--- src/rtl/rc4_pkg.sv ---
// Shared types and helpers for the RC4 key-scheduling engine.
// Keys are handled left-aligned in a MAX_KEY_BYTES-wide vector so byte 0 is always the top byte.
package rc4_pkg;

    localparam int MAX_KEY_BYTES = 16;
    localparam int KEY_IDX_W     = 4;

    typedef enum logic [3:0] {
        ST_IDLE,
        ST_FILL,
        ST_READ_I,
        ST_WAIT_I,
        ST_READ_J,
        ST_WAIT_J,
        ST_WRITE_I,
        ST_WRITE_J,
        ST_DONE
    } ksa_state_t;

    function automatic logic [7:0] key_byte(input logic [8*MAX_KEY_BYTES-1:0] key,
                                            input logic [KEY_IDX_W-1:0]       idx);
        logic [8*MAX_KEY_BYTES-1:0] shifted;
        shifted = key << {idx, 3'b000};
        return shifted[8*MAX_KEY_BYTES-1 -: 8];
    endfunction

endpackage

--- src/rtl/rc4_ksa_engine_if.sv ---
// Single-port S memory bus between the KSA engine (master) and s_memory (slave).
interface rc4_ksa_engine_if #(
    parameter int ADDR_W = 8
);
    logic [ADDR_W-1:0] mem_addr;
    logic [7:0]        mem_wdata;
    logic              mem_wren;
    logic [7:0]        mem_rdata;

    modport master (
        output mem_addr,
        output mem_wdata,
        output mem_wren,
        input  mem_rdata
    );

    modport slave (
        input  mem_addr,
        input  mem_wdata,
        input  mem_wren,
        output mem_rdata
    );
endinterface

--- src/rtl/rc4_ksa_engine_key_mux.sv ---
// Selects key[i mod KEY_BYTES] from the latched key using a wrapping index counter
// that steps once per swap iteration.
module ksa_key_mux
    import rc4_pkg::*;
#(
    parameter int KEY_BYTES = 3
) (
    input  logic                   CLOCK_50,
    input  logic                   reset,
    input  logic [8*KEY_BYTES-1:0] key,
    input  logic                   idx_clear,
    input  logic                   idx_advance,
    output logic [7:0]             key_sel
);
    localparam logic [KEY_IDX_W-1:0] IDX_LAST = KEY_IDX_W'(KEY_BYTES - 1);

    logic [KEY_IDX_W-1:0]       idx_reg;
    logic [8*MAX_KEY_BYTES-1:0] key_aligned;

    always_ff @(posedge CLOCK_50 or posedge reset) begin
        if (reset) begin
            idx_reg <= '0;
        end else if (idx_clear) begin
            idx_reg <= '0;
        end else if (idx_advance) begin
            idx_reg <= (idx_reg == IDX_LAST) ? '0 : idx_reg + KEY_IDX_W'(1);
        end
    end

    assign key_aligned = (8*MAX_KEY_BYTES)'(key) << (8 * (MAX_KEY_BYTES - KEY_BYTES));
    assign key_sel     = key_byte(key_aligned, idx_reg);

endmodule

--- src/rtl/rc4_ksa_engine.sv ---
// RC4 key-scheduling engine: fills the external S memory with S[i]=i, then runs the KSA swap loop.
// Each state issues its memory access on the registered bus, which is seen by s_memory the next cycle.
module rc4_ksa_engine
    import rc4_pkg::*;
#(
    parameter int KEY_BYTES = 3,
    parameter int ADDR_W    = 8
) (
    input  logic                    CLOCK_50,
    input  logic                    reset,
    input  logic                    start,
    input  logic [8*KEY_BYTES-1:0]  secret_key,
    rc4_ksa_engine_if.master        mem,
    output logic                    busy,
    output logic                    done
);
    localparam logic [ADDR_W-1:0] I_LAST = '1;

    ksa_state_t             state_reg;
    logic [ADDR_W-1:0]      i_reg;
    logic [ADDR_W-1:0]      j_reg;
    logic [7:0]             s_i_reg;
    logic [8*KEY_BYTES-1:0] key_reg;
    logic [ADDR_W-1:0]      mem_addr_reg;
    logic [7:0]             mem_wdata_reg;
    logic                   mem_wren_reg;
    logic                   busy_reg;
    logic                   done_reg;

    logic [ADDR_W-1:0]      i_inc;
    logic [ADDR_W-1:0]      j_sum;
    logic [7:0]             key_sel;
    logic                   accept;
    logic                   idx_clear;
    logic                   idx_advance;

    // The first DONE cycle still carries the final swap write, so start is only taken once done is up.
    assign accept      = start && ((state_reg == ST_IDLE) || ((state_reg == ST_DONE) && done_reg));
    assign i_inc       = i_reg + ADDR_W'(1);
    assign j_sum       = j_reg + mem.mem_rdata[ADDR_W-1:0] + key_sel[ADDR_W-1:0];
    assign idx_clear   = (state_reg == ST_FILL);
    assign idx_advance = (state_reg == ST_WRITE_J);

    ksa_key_mux #(
        .KEY_BYTES (KEY_BYTES)
    ) u_key_mux (
        .CLOCK_50    (CLOCK_50),
        .reset       (reset),
        .key         (key_reg),
        .idx_clear   (idx_clear),
        .idx_advance (idx_advance),
        .key_sel     (key_sel)
    );

    always_ff @(posedge CLOCK_50 or posedge reset) begin
        if (reset) begin
            state_reg     <= ST_IDLE;
            i_reg         <= '0;
            j_reg         <= '0;
            s_i_reg       <= '0;
            key_reg       <= '0;
            mem_addr_reg  <= '0;
            mem_wdata_reg <= '0;
            mem_wren_reg  <= 1'b0;
            busy_reg      <= 1'b0;
            done_reg      <= 1'b0;
        end else begin
            case (state_reg)
                ST_IDLE, ST_DONE: begin
                    if (accept) begin
                        key_reg       <= secret_key;
                        i_reg         <= '0;
                        j_reg         <= '0;
                        mem_addr_reg  <= '0;
                        mem_wdata_reg <= '0;
                        mem_wren_reg  <= 1'b1;
                        busy_reg      <= 1'b1;
                        done_reg      <= 1'b0;
                        state_reg     <= ST_FILL;
                    end else if (state_reg == ST_DONE) begin
                        mem_wren_reg <= 1'b0;
                        busy_reg     <= 1'b0;
                        done_reg     <= 1'b1;
                    end
                end
                ST_FILL: begin
                    if (i_reg == I_LAST) begin
                        i_reg        <= '0;
                        mem_wren_reg <= 1'b0;
                        state_reg    <= ST_READ_I;
                    end else begin
                        i_reg         <= i_inc;
                        mem_addr_reg  <= i_inc;
                        mem_wdata_reg <= 8'(i_inc);
                    end
                end
                ST_READ_I: begin
                    mem_addr_reg <= i_reg;
                    mem_wren_reg <= 1'b0;
                    state_reg    <= ST_WAIT_I;
                end
                ST_WAIT_I: begin
                    state_reg <= ST_READ_J;
                end
                ST_READ_J: begin
                    s_i_reg      <= mem.mem_rdata;
                    j_reg        <= j_sum;
                    mem_addr_reg <= j_sum;
                    state_reg    <= ST_WAIT_J;
                end
                ST_WAIT_J: begin
                    state_reg <= ST_WRITE_I;
                end
                ST_WRITE_I: begin
                    mem_addr_reg  <= i_reg;
                    mem_wdata_reg <= mem.mem_rdata;
                    mem_wren_reg  <= 1'b1;
                    state_reg     <= ST_WRITE_J;
                end
                ST_WRITE_J: begin
                    // When i==j this rewrites the value just written, leaving S unchanged.
                    mem_addr_reg  <= j_reg;
                    mem_wdata_reg <= s_i_reg;
                    mem_wren_reg  <= 1'b1;
                    if (i_reg == I_LAST) begin
                        state_reg <= ST_DONE;
                    end else begin
                        i_reg     <= i_inc;
                        state_reg <= ST_READ_I;
                    end
                end
                default: begin
                    state_reg <= ST_IDLE;
                end
            endcase
        end
    end

    assign mem.mem_addr  = mem_addr_reg;
    assign mem.mem_wdata = mem_wdata_reg;
    assign mem.mem_wren  = mem_wren_reg;
    assign busy          = busy_reg;
    assign done          = done_reg;

endmodule

--- src/flat_wrapper.sv ---
// flat-port wrapper written by rule: the top's interface ports become plain ports
module rc4_ksa_engine_flat import rc4_pkg::*;
#(
    parameter int KEY_BYTES = 3,
    parameter int ADDR_W    = 8
)
  (CLOCK_50, reset, start, secret_key, busy, done, mem_mem_addr, mem_mem_wdata, mem_mem_wren, mem_mem_rdata);
  rc4_ksa_engine_if #(.ADDR_W(ADDR_W)) mem_i ();
  input  logic CLOCK_50;
  input  logic reset;
  input  logic start;
  input  logic [8*KEY_BYTES-1:0] secret_key;
  output logic busy;
  output logic done;
  output wire logic [$bits(mem_i.mem_addr)-1:0] mem_mem_addr;
  output wire logic [$bits(mem_i.mem_wdata)-1:0] mem_mem_wdata;
  output wire logic [$bits(mem_i.mem_wren)-1:0] mem_mem_wren;
  input wire logic [$bits(mem_i.mem_rdata)-1:0] mem_mem_rdata;
  assign mem_mem_addr = mem_i.mem_addr;
  assign mem_mem_wdata = mem_i.mem_wdata;
  assign mem_mem_wren = mem_i.mem_wren;
  assign mem_i.mem_rdata = mem_mem_rdata;
  rc4_ksa_engine #(.KEY_BYTES(KEY_BYTES), .ADDR_W(ADDR_W)) u_core (.CLOCK_50(CLOCK_50), .reset(reset), .start(start), .secret_key(secret_key), .mem(mem_i), .busy(busy), .done(done));
endmodule
--- config.mk ---
export PLATFORM = asap7
export DESIGN_NAME = rc4_ksa_engine_flat
export DESIGN_NICKNAME = d
export VERILOG_FILES = /design/src/rtl/rc4_pkg.sv /design/src/rtl/rc4_ksa_engine_if.sv /design/src/rtl/rc4_ksa_engine_key_mux.sv /design/src/rtl/rc4_ksa_engine.sv /design/src/flat_wrapper.sv
export SDC_FILE = /design/constraint.sdc
export NUM_CORES = 1
export LEC_CHECK = 0
export BUFFER_PORTS_ARGS = -buffer_cell BUFx4_ASAP7_75t_R
export CAP_MARGIN = 0
export CORE_MARGIN = 1
export CORE_UTILIZATION = 43
export CORNER = BC
export CTS_CLUSTER_SIZE = 30
export DETAILED_ROUTE_END_ITERATION = 8
export GPL_ROUTABILITY_DRIVEN = 0
export PLACE_DENSITY = 0.73
export SETUP_SLACK_MARGIN = 40.0
export SYNTH_ARGS = -nofsm -noshare
export SYNTH_HDL_FRONTEND = slang
export SYNTH_HIERARCHICAL = 1
export SYNTH_MINIMUM_KEEP_SIZE = 0
export SYNTH_SLANG_ARGS = --single-unit
--- constraint.sdc ---
# times in ps, capacitances in fF
create_clock -name CLOCK_50 -period 450 [get_ports CLOCK_50]
set_input_delay 0 -clock CLOCK_50 [delete_from_list [all_inputs] [get_ports CLOCK_50]]
set_output_delay 0 -clock CLOCK_50 [all_outputs]
set_load 0.5 [all_outputs]
--- asap7_excerpts/config.mk ---
# Some lines of asap7/config.mk
# A value set with ?= is a default, which the design's own settings replace.
export DONT_USE_CELLS          = *x1p*_ASAP7* *xp*_ASAP7*
export DONT_USE_CELLS          += SDF* ICG*
export MIN_ROUTING_LAYER       ?= M2
export MIN_CLK_ROUTING_LAYER   ?= M4
export MAX_ROUTING_LAYER       ?= M7
--- asap7_excerpts/tech.lef ---
# Some lines of asap7/lef/asap7_tech_1x_201209.lef
LAYER M2
  TYPE ROUTING ;
  DIRECTION HORIZONTAL ;
  WIDTH 0.018 ;
  PITCH 0.045 0.036 ;
END M2
LAYER M3
  TYPE ROUTING ;
  DIRECTION VERTICAL ;
  PITCH 0.036 ;
  WIDTH 0.018 ;
END M3
LAYER M4
  TYPE ROUTING ;
  DIRECTION HORIZONTAL ;
  PITCH 0.048 ;
  WIDTH 0.024 ;
END M4
LAYER M5
  TYPE ROUTING ;
  DIRECTION VERTICAL ;
  PITCH 0.048 ;
  WIDTH 0.024 ;
END M5
LAYER M6
  TYPE ROUTING ;
  DIRECTION HORIZONTAL ;
  PITCH 0.064 ;
  WIDTH 0.032 ;
END M6
LAYER M7
  TYPE ROUTING ;
  DIRECTION VERTICAL ;
  PITCH 0.064 ;
  WIDTH 0.032 ;
  TYPE ROUTING ;
  DIRECTION VERTICAL ;
END M7
# Some lines of asap7/lef/asap7sc7p5t_28_R_1x_220121a.lef
SITE asap7sc7p5t
  CLASS CORE ;
  SIZE 0.054 BY 0.270 ;
END asap7sc7p5t
--- asap7_excerpts/setRC.tcl ---
# Some lines of asap7/setRC.tcl
# kohm/um and fF/um, for estimates until the routed wires are extracted.
set_layer_rc -layer M2 -resistance 4.62311E-02 -capacitance 1.84542E-01
set_layer_rc -layer M3 -resistance 3.63251E-02 -capacitance 1.53955E-01
set_layer_rc -layer M4 -resistance 2.03083E-02 -capacitance 1.89434E-01
set_layer_rc -layer M5 -resistance 1.93005E-02 -capacitance 1.71593E-01
set_layer_rc -layer M6 -resistance 1.18619E-02 -capacitance 1.76146E-01
set_layer_rc -layer M7 -resistance 1.25311E-02 -capacitance 1.47030E-01
set_wire_rc -signal -resistance 3.23151E-02 -capacitance 1.73323E-01
set_wire_rc -clock -resistance 5.13971E-02 -capacitance 1.44549E-01
--- asap7_excerpts/cells.lib ---
/* Excerpt of the cell library that the flow read, with its values unchanged. It holds, for a
   selection of cell families, the type with the most total area after synthesis. It also covers
   part of the worst setup path after synthesis. Delay tables are given for some arcs of that path.
   Of an arc's conditions, only those that set its delay on the path are kept. Further tables are
   examples, with their first few index points only. Units and nominal conditions, the same in each
   file, are given once. Everything else is left out. */
/* asap7/lib/NLDM/asap7sc7p5t_AO_RVT_FF_nldm_211120.lib.gz */
library (asap7sc7p5t_AO_RVT_FF_nldm_211120) {
  delay_model : table_lookup;
  capacitive_load_unit (1,ff);
  leakage_power_unit : "1pW";
  time_unit : "1ps";
  voltage_unit : "1V";
  input_threshold_pct_fall : 50;
  input_threshold_pct_rise : 50;
  nom_temperature : 0;
  nom_voltage : 0.77;
  output_threshold_pct_fall : 50;
  output_threshold_pct_rise : 50;
  slew_lower_threshold_pct_fall : 10;
  slew_lower_threshold_pct_rise : 10;
  slew_upper_threshold_pct_fall : 90;
  slew_upper_threshold_pct_rise : 90;
  operating_conditions (PVT_0P77V_0C) {
    process : 1;
    temperature : 0;
    voltage : 0.77;
  }
  cell (AO21x1_ASAP7_75t_R) {
    area : 0.08748;
    leakage_power () {
      value : 82.0151;
    }
    pin (Y) {
      direction : output;
      function : "(A1 * A2) + (B)";
      max_capacitance : 46.08;
    }
    pin (A1) {
      direction : input;
      capacitance : 0.620008;
    }
    pin (A2) {
      direction : input;
      capacitance : 0.634173;
    }
    pin (B) {
      direction : input;
      capacitance : 0.634463;
    }
  }
}
/* asap7/lib/NLDM/asap7sc7p5t_INVBUF_RVT_FF_nldm_220122.lib.gz */
library (asap7sc7p5t_INVBUF_RVT_FF_nldm_211120) {
  cell (INVx1_ASAP7_75t_R) {
    area : 0.04374;
    leakage_power () {
      value : 32.6162;
    }
    pin (Y) {
      direction : output;
      function : "!A";
      max_capacitance : 46.08;
    }
    pin (A) {
      direction : input;
      capacitance : 0.683716;
    }
  }
}
/* asap7/lib/NLDM/asap7sc7p5t_OA_RVT_FF_nldm_211120.lib.gz */
library (asap7sc7p5t_OA_RVT_FF_nldm_211120) {
  cell (OA21x2_ASAP7_75t_R) {
    area : 0.10206;
    leakage_power () {
      value : 118.393;
    }
    pin (Y) {
      direction : output;
      function : "(A1 * B) + (A2 * B)";
      max_capacitance : 92.16;
    }
    pin (A1) {
      direction : input;
      capacitance : 0.618357;
    }
    pin (A2) {
      direction : input;
      capacitance : 0.64849;
    }
    pin (B) {
      direction : input;
      capacitance : 0.636321;
    }
  }
}
/* asap7/lib/NLDM/asap7sc7p5t_SIMPLE_RVT_FF_nldm_211120.lib.gz */
library (asap7sc7p5t_SIMPLE_RVT_FF_nldm_250407) {
  lu_table_template (delay_template_7x7) {
    variable_1 : input_net_transition;
    variable_2 : total_output_net_capacitance;
  }
  cell (AND4x2_ASAP7_75t_R) {
    area : 0.11664;
    pin (Y) {
      direction : output;
      function : "(A * B * C * D)";
      max_capacitance : 92.16;
      timing () {
        related_pin : "B";
        timing_sense : positive_unate;
        timing_type : combinational;
        cell_rise (delay_template_7x7) {
          index_1 ("5, 10, 20, 40, 80, 160, 320");
          index_2 ("1.44, 2.88, 5.76, 11.52, 23.04, 46.08, 92.16");
          values ( \
            "25.0869, 28.3533, 33.6849, 42.6622, 58.7168, 89.4469, 150.343", \
            "26.0284, 29.3006, 34.6245, 43.6034, 59.6647, 90.3998, 151.292", \
            "28.0405, 31.3066, 36.6259, 45.605, 61.6656, 92.4086, 153.307", \
            "31.7898, 35.1173, 40.4947, 49.5146, 65.6185, 96.3557, 157.226", \
            "37.4246, 40.7826, 46.2263, 55.3756, 71.7192, 102.561, 163.428", \
            "45.8357, 49.3269, 54.8835, 64.0628, 80.3542, 111.429, 172.51", \
            "57.8999, 61.711, 67.5984, 77.0484, 93.4662, 124.503, 185.355" \
          );
        }
      }
    }
    pin (A) {
      direction : input;
      capacitance : 0.656848;
    }
    pin (B) {
      direction : input;
      capacitance : 0.613642;
    }
    pin (C) {
      direction : input;
      capacitance : 0.611367;
    }
    pin (D) {
      direction : input;
      capacitance : 0.629098;
    }
  }
  cell (FAx1_ASAP7_75t_R) {
    area : 0.20412;
    pin (CON) {
      direction : output;
      function : "(!A * !B) + (!A * !CI) + (!B * !CI)";
      max_capacitance : 46.08;
    }
    pin (SN) {
      direction : output;
      function : "(A * B * !CI) + (A * !B * CI) + (!A * B * CI) + (!A * !B * !CI)";
      max_capacitance : 46.08;
      timing () {
        related_pin : "CON";
        timing_sense : negative_unate;
        timing_type : combinational_fall;
        when : "(A * B * !CI)";
        cell_fall (delay_template_7x7) {
          index_1 ("5, 10, 20, 40, 80, 160, 320");
          index_2 ("0.72, 1.44, 2.88, 5.76, 11.52, 23.04, 46.08");
          values ( \
            "7.15194, 9.48993, 14.0492, 23.0792, 41.0455, 76.9459, 148.735", \
            "8.70379, 11.0591, 15.6481, 24.691, 42.6825, 78.641, 150.401", \
            "10.9948, 13.9784, 18.8342, 27.9217, 45.9407, 81.909, 153.672", \
            "13.8285, 17.8343, 24.2401, 34.3816, 52.4539, 88.3954, 160.232", \
            "17.2182, 22.5335, 31.1232, 44.5893, 65.3944, 101.455, 173.248", \
            "21.0474, 28.0809, 39.5553, 57.6479, 85.2604, 127.301, 199.539", \
            "24.6668, 33.987, 49.1395, 73.3389, 110.231, 166.331, 251.124" \
          );
        }
      }
    }
    pin (A) {
      direction : input;
      capacitance : 2.04328;
    }
    pin (B) {
      direction : input;
      capacitance : 2.24198;
    }
    pin (CI) {
      direction : input;
      capacitance : 1.65129;
    }
  }
  cell (NAND2x1_ASAP7_75t_R) {
    area : 0.08748;
    cell_leakage_power : 73.0228;
    leakage_power () {
      value : 73.0228;
    }
    pin (Y) {
      direction : output;
      function : "(!A) + (!B)";
      max_capacitance : 46.08;
    }
    pin (A) {
      direction : input;
      capacitance : 1.07898;
    }
    pin (B) {
      direction : input;
      capacitance : 1.08055;
    }
  }
}
/* asap7/lib/NLDM/asap7sc7p5t_SEQ_RVT_FF_nldm_220123.lib */
library (asap7sc7p5t_SEQ_RVT_FF_nldm_220123) {
  power_lut_template (passive_power_template_7x1) {
    variable_1 : input_transition_time;
  }
  cell (DFFASRHQNx1_ASAP7_75t_R) {
    area : 0.37908;
    leakage_power () {
      value : 190.671;
    }
    pin (QN) {
      direction : output;
      function : "IQN";
      max_capacitance : 46.08;
    }
    pin (CLK) {
      direction : input;
      capacitance : 0.503152;
      internal_power () {
        when : "(!D * !RESETN * !SETN * !QN)";
        rise_power (passive_power_template_7x1) {
          index_1 ("5, 10");
          values ( \
            "0.3345, 0.32966" \
          );
        }
      }
    }
    pin (D) {
      direction : input;
      capacitance : 0.623429;
    }
    pin (RESETN) {
      direction : input;
      capacitance : 0.802909;
    }
    pin (SETN) {
      direction : input;
      capacitance : 1.16446;
    }
    ff (IQN,IQNN) {
      clear : "!SETN";
      clocked_on : "CLK";
      next_state : "!D";
      preset : "!RESETN";
    }
  }
}
=== Yosys cells after proc, flatten, opt, wreduce, memory -nomap -nowiden ===
Index checks and enable logic that the tools add are counted.

* Register bits: 75
* Input bits: 35
* Logic and storage cells: 73

* Equal/unequal tests: 15
* Add/sub/neg operators: 4
* Mux-type cells: 20
* Shifts and indexed selects: 1
* Reductions and logical operators: 22

{| class="wikitable"
|+ Operators with widths
! kind !! count
|-
| << shifter 128 x 7 -> 128 bit || 1
|-
| case mux 8 bit (5 select lines) || 1
|-
| case mux 4 bit (8 select lines) || 1
|-
| case mux 8 bit (4 select lines) || 1
|-
| two-way mux 4 bit || 6
|-
| two-way mux 8 bit || 3
|-
| case mux 8 bit (3 select lines) || 1
|-
| adder 8 bit || 2
|-
| equality test 4 x 3 -> 1 bit, second input constant || 4
|-
| case mux 8 bit (2 select lines) || 1
|-
| equality test 4 x 2 -> 1 bit, second input constant || 3
|-
| AND reduction 3 bit || 4
|-
| adder 8 x 1 -> 8 bit, second input constant || 1
|-
| equality test 8 bit, second input constant || 1
|-
| AND reduction 2 bit || 4
|-
| nonzero test 4 bit || 2
|-
| inequality test 2 bit, second input constant || 3
|-
| nonzero test 2 bit || 3
|-
| OR reduction 2 bit || 3
|-
| two-way mux 1 bit || 5
|-
| nonzero test 5 bit || 1
|-
| adder 4 x 1 -> 4 bit, second input constant || 1
|-
| equality test 4 x 1 -> 1 bit, second input constant || 1
|-
| equality test 4 bit, second input constant || 1
|-
| other kinds (7) || 8
|}

=== Logic depth before layout (Yosys ltp) ===
* Word-level depth: 6
* Depth in mapped cells: 15

=== Modules after synthesis ===
Netlist, hierarchy kept.

{| class="wikitable"
|+ By module, submodules not included
! module !! sequential area each (µm²) !! area an instance (µm²) !! cells an instance !! instances
|-
| rc4_ksa_engine || 26.915 || 61.746 || 440 || 1
|-
| ksa_key_mux || 1.516 || 6.590 || 55 || 1
|}

=== Worst setup path before layout ===
No wires, ideal clock.

* Path kind: reg-to-reg
* From: register u_core.u_key_mux.idx_reg[1]
* To: register u_core.mem_addr_reg[7], in the netlist u_core/mem.mem_addr[7]
* Cell stages (with the launch flop): 15
* Slack: 92.8 ps
* Required time: 434.7 ps
* Setup time: 15.3 ps
* Arrival time: 341.9 ps
* Clock period less this slack: 357.2 ps
* Cells stage by stage: DFFASRHQNx1 -> INVx1 -> AND4x2 -> AO22x2 -> INVx1 -> FAx1 -> NAND2x1 -> INVx1 -> FAx1 -> MAJx2 -> MAJx2 -> OA21x2 -> XNOR2x2 -> OA21x2 -> OAI22x1

* Word-level cells in the longest chain between the ends: 3

{| class="wikitable"
|+ RTL lines
! item !! line !! source
|-
| from (decl) || rc4_ksa_engine_key_mux.sv:17 || <nowiki>logic [KEY_IDX_W-1:0] idx_reg;</nowiki>
|-
| from (signal assigned) || rc4_ksa_engine_key_mux.sv:26 || <nowiki>idx_reg <= (idx_reg == IDX_LAST) ? '0 : idx_reg + KEY_IDX_W'(1);</nowiki>
|-
| << shifter 128 x 7 -> 128 bit || rc4_pkg.sv:23 || <nowiki>shifted = key << {idx, 3'b000};</nowiki>
|-
| net u_core.key_sel[1] || rc4_ksa_engine.sv:32 || <nowiki>logic [7:0] key_sel;</nowiki>
|-
| adder 8 bit || rc4_ksa_engine.sv:40 || <nowiki>assign j_sum = j_reg + mem.mem_rdata[ADDR_W-1:0] + key_sel[ADDR_W-1:0];</nowiki>
|-
| case mux 8 bit (5 select lines) || rc4_ksa_engine.sv:68 || <nowiki>case (state_reg)</nowiki>
|-
| to (signal assigned) || rc4_ksa_engine.sv:93 || <nowiki>mem_addr_reg <= i_inc;</nowiki>
|-
| to (signal assigned) || rc4_ksa_engine.sv:98 || <nowiki>mem_addr_reg <= i_reg;</nowiki>
|-
| to (signal assigned) || rc4_ksa_engine.sv:108 || <nowiki>mem_addr_reg <= j_sum;</nowiki>
|-
| to (decl) || rc4_ksa_engine.sv:24 || <nowiki>logic [ADDR_W-1:0] mem_addr_reg;</nowiki>
|}

The timed path passes the listed nets, and every way through them passes these cells.
A chain may end at the register's enable or synchronous reset.

=== Final worst setup path ===
* From: register u_core.u_key_mux.idx_reg[0]
* To: register u_core.mem_addr_reg[7], in the netlist u_core/mem.mem_addr[7]

The elaborated chain is that of the path after synthesis.

=== The excerpt's cells in the synthesized netlist ===
{| class="wikitable"
|+ Instances and area
! cell type !! count !! area of all instances (µm²)
|-
| DFFASRHQNx1 || 75 || 28.431
|-
| OA21x2 || 53 || 5.409
|-
| NAND2x1 || 48 || 4.199
|-
| INVx1 || 91 || 3.980
|-
| AO21x1 || 28 || 2.449
|-
| FAx1 || 8 || 1.633
|-
| AND4x2 || 2 || 0.233
|-
| types not in the excerpt (34) || 190 || 22.001
|-
| all cells || 495 || 68.336
|}

=== Slew, load and delay along the worst setup path after synthesis ===
No wires, ideal clock.

* Path kind: reg-to-reg
* Clock arrival at the launching flip-flop: 0.0 ps

{| class="wikitable"
|+ Arcs
! cell type !! pins !! transitions !! slew at the input (ps) !! output load (fF) !! cell delay (ps)
|-
| DFFASRHQNx1 || CLK to QN || rise to fall || 0.0 || 3.50 || 47.3
|-
| INVx1 || A to Y || fall to rise || 29.8 || 2.49 || 17.3
|-
| AND4x2 || B to Y || rise to rise || 21.8 || 6.16 || 37.6
|-
| AO22x2 || A2 to Y || rise to rise || 26.6 || 0.68 || 21.3
|-
| INVx1 || A to Y || rise to fall || 7.2 || 1.65 || 7.6
|-
| FAx1 || CI to CON || fall to rise || 10.0 || 2.73 || 25.6
|-
| FAx1 || CON to SN || rise to fall || 48.6 || 2.16 || 22.3
|-
| NAND2x1 || B to Y || fall to rise || 38.8 || 1.76 || 18.0
|-
| INVx1 || A to Y || rise to fall || 21.4 || 1.65 || 11.0
|-
| FAx1 || CI to CON || fall to rise || 13.3 || 2.09 || 23.3
|-
| MAJx2 || C to Y || rise to rise || 42.5 || 1.07 || 22.7
|-
| MAJx2 || C to Y || rise to rise || 9.3 || 1.69 || 18.5
|-
| OA21x2 || A1 to Y || rise to rise || 10.7 || 1.08 || 16.8
|-
| XNOR2x2 || A to Y || rise to fall || 7.7 || 1.75 || 25.7
|-
| OA21x2 || A2 to Y || fall to fall || 9.4 || 1.10 || 17.5
|-
| OAI22x1 || B1 to Y || fall to rise || 7.6 || 0.62 || 9.4
|}

* Arrival time: 341.9 ps
* Required time: 434.7 ps
* Slack: 92.8 ps

==> metrics.md <==
| Metric | Value |
|---|---|
| Status | completed |
| Fin cells | 802 |
| Initial core utilization | 43.9% |
| #FFs+latches synth | 75 |
| Async set-reset flop share out of synthesis | 100% |
| YS warnings | 34 |
| Setup WS pre-CTS | 67.7 ps |
| Final hold vios | 0 |
| Antenna Cells | 0 |
| Slew @ Worst Pin | 236 ps |
| Fmax | 2590 MHz |
| Sequential-to-total area share from yosys stat | 41.6% |
| Num CTS Buffers | 9 |
| Switching share of power | 37.3% |
| Setup TNS | 0 ps |
| NumNets Final | 748 |
| Switch Pwr | 0.500 mW |
| Die area | 213 sq um |
| Comb pwr share | 57.3% |
| CP endpoint kind | flop |
| P_leak | 45.4 nW |
| Relative slew slack | 26.2% |
| CP arrival | 421 ps |
| Most used flip-flop cell after synthesis | DFFASRHQNx1 |
| Core area | 156 sq um |
| First-pass GRT wire length | 2360 microns |
| Min-delay worst type | in -> async |
| # rows | 46 |
| Worst skew pair latency | 48 ps |
| R2R cell count | 13 |
| Period minus WS final | 387 ps |
| Post-synthesis cell type count | 41 |
| DRC viols | 0 |
| Clock buffer depth | 2 |
| DRT antenna net count | 0 |
| Nature of the critical path startpoint | flop |
| I/O Pins | 54 |
| Detailed-route via count | 5209 |
| RSZ-0062 raised after global routing | no |
| Max VDD drop | 3330 uV |
| Flip-flop count of the largest register after layout | 24 |
| GRT Total Usage | 8.58% |
| Layout area overhead | 26.1% |
| Area after DPL | 77.4 sq um |
| Die width | 14.6 microns |
| Pin count of the biggest net entering global routing | 72 |
| Die Height | 14.6 microns |
| Sequential share of power | 30.1% |
| CTS Sinks | 75 |
| Total Wirelength | 1430 microns |
| Post-Syn Instances | 495 |
| Share of cells above drive strength 1 | 43.2% |
| Most frequent cells in the layout | 99 x BUFx2, 90 x INVx1, 75 x DFFASRHQNx1, 75 x TIEHIx1, 62 x BUFx4 |
| Overflow after GRT | 0 |
| CTS H-tree lvls | 3 |
| PwrDens | 15600 nW/um^2 |
| CTS root buf | BUFx4 |
| Vias in the first global route | 4927 |
| Final period utilization | 85.9% |
| Crit Path Class | reg -> reg |
| Setup ws final | 63.5 ps |
| Postcts setup bufs | 0 |
| CTS tree | built |
| Final Cell Area | 86.2 sq um |
| Worst-path maximum fanout | 14 |
| Power share of the clock group | 12.6% |
| Placed cells | 689 |
| Starting DRT DRC Count | 172 |
| Worst Path Required | 484 ps |
| Post-detail-place hpwl | 1010 microns |
| Commonest non-fill, non-tap cell in the layout | BUFx2 |
| Total iterations of the first detailed-routing run | 4 |
| Final setup fails | 0 |
| Vias per cell | 6.50 |
| Port-buffer cells | 53 |
| DR WL/cell | 1.78 microns |
| Layout Skew | 3.04 ps |
| Area of the mapped netlist | 68.3 sq um |
| Int Pwr | 0.841 mW |
| Clock transition at path regs | 18 ps |
| Max Cap Viol | 0 |
| Synth Area per Inst | 0.138 sq um |
| Reg2reg setup slack | 63 ps |
| Final Max Tran Viols | 0 |
==> worst max-delay path: stages, from the launching register on <==
cell,delay [ps]
DFFASRHQNx1,71
AND4x2,48
AO22x2,23
INVx1,8
FAx1,50
NAND2x1,21
INVx1,12
FAx1,25
MAJx2,23
MAJx2,19
OA21x2,17
XNOR2x2,26
OA21x2,18
OAI22x1,10
==> logic make-up (layout without fill, tap and decap cells) <==
family,Yosys count,after routing,synth area share [%]
AOI/OAI and AO/OA,145,145,24.5
and+or+nand+nor,123,123,16.6
buffers and inverters,118,260,9.39
other,2,75,0.128
xor gates and xnor gates,18,18,4.22
adders and majority gates,14,14,3.54
DFF,75,75,41.6
==> cell type report <==
cell class / instances / area [sq um]
sequential: 75 / 28.4
fill: 821 / 69.4
tap: 92 / 2.68
clock inverter: 3 / 0.262
clock buffer: 13 / 1.41
timing repair buffer: 152 / 12.7
tie: 75 / 3.28
multi-input combinational: 300 / 33.4
inverter: 92 / 4.05
==> what timing repair did <==
| action | CTS | global route |
|---|---|---|
| hold endpoints to repair | 49 | 1 |
| gates resized for setup | 0 | 0 |
| hold buffers | 96 | 1 |
==> per-stage QoR <==
step / hold slack, ps / utilization (%) / total power [mW]
after floorplan: -4.74 / - / 1.01
after global placement: 16.3 / 49.8 / 1.10
after detailed placement: 16.1 / 49.8 / 1.11
after CTS: 0.613 / 55.3 / 1.34
after global routing: 0.443 / 55.4 / 1.39
final: 2.62 / 55.4 / 1.34
==> final timing paths <==
check | startpoint | endpoint
setup / recovery | u_core/u_key_mux/idx_reg[0] | u_core/mem.mem_addr[7]
hold / removal | reset | u_core/u_key_mux/idx_reg[0]
setup reg to reg | u_core/u_key_mux/idx_reg[0] | u_core/mem.mem_addr[7]
hold reg to reg | u_core/mem.mem_addr[4] | u_core/mem.mem_addr[4]
max in group asynchronous | reset | u_core/state_reg[0]
min in group CLOCK_50 | mem_mem_rdata[2] | u_core/mem.mem_wdata[2]
==> power groups by stage <==
stage | logic, mW | clock network, mW | registers (mW)
CTS | 0.765 | 0.169 | 0.404
floorplan | 0.630 | 0 | 0.382
global placement | 0.693 | 0 | 0.409
detailed placement | 0.700 | 0 | 0.410
global route | 0.802 | 0.179 | 0.410
finish | 0.768 | 0.168 | 0.404
==> metal layers <==
| layer | wire (microns) | vias to the layer above | share of wire, % | global-route usage [%] |
|---|---|---|---|---|
| M1 | - | 1977 | - | - |
| M2 | 534 | 2900 | 37 | 19.5 |
| M3 | 726 | 287 | 51 | 17.5 |
| M4 | 124 | 45 | 8.7 | 1.98 |
| M5 | 41 | 0 | 2.9 | 2.88 |
| M6 | 0 | 0 | 0 | 0 |
| M7 | 0 | - | 0 | 0 |
==> synthesized netlist by cell type (7+ instances only) <==
cell / number / area (sq um)
OA21x2: 53 / 5.41
OR2x2: 9 / 0.787
OAI22x1: 7 / 1.02
XNOR2x2: 14 / 2.25
DFFASRHQNx1: 75 / 28.4
NOR2x1: 7 / 0.612
INVx1: 91 / 3.98
OAI21x1: 10 / 1.17
BUFx2: 17 / 1.24
OR3x1: 10 / 0.875
OR4x1: 7 / 0.714
AO22x2: 8 / 1.17
AND3x1: 12 / 1.05
FAx1: 8 / 1.63
OA211x2: 11 / 1.28
AO21x1: 28 / 2.45
NAND2x1: 48 / 4.20
AND2x2: 16 / 1.40
No activity file was read; power rests on OpenSTA's default activity.
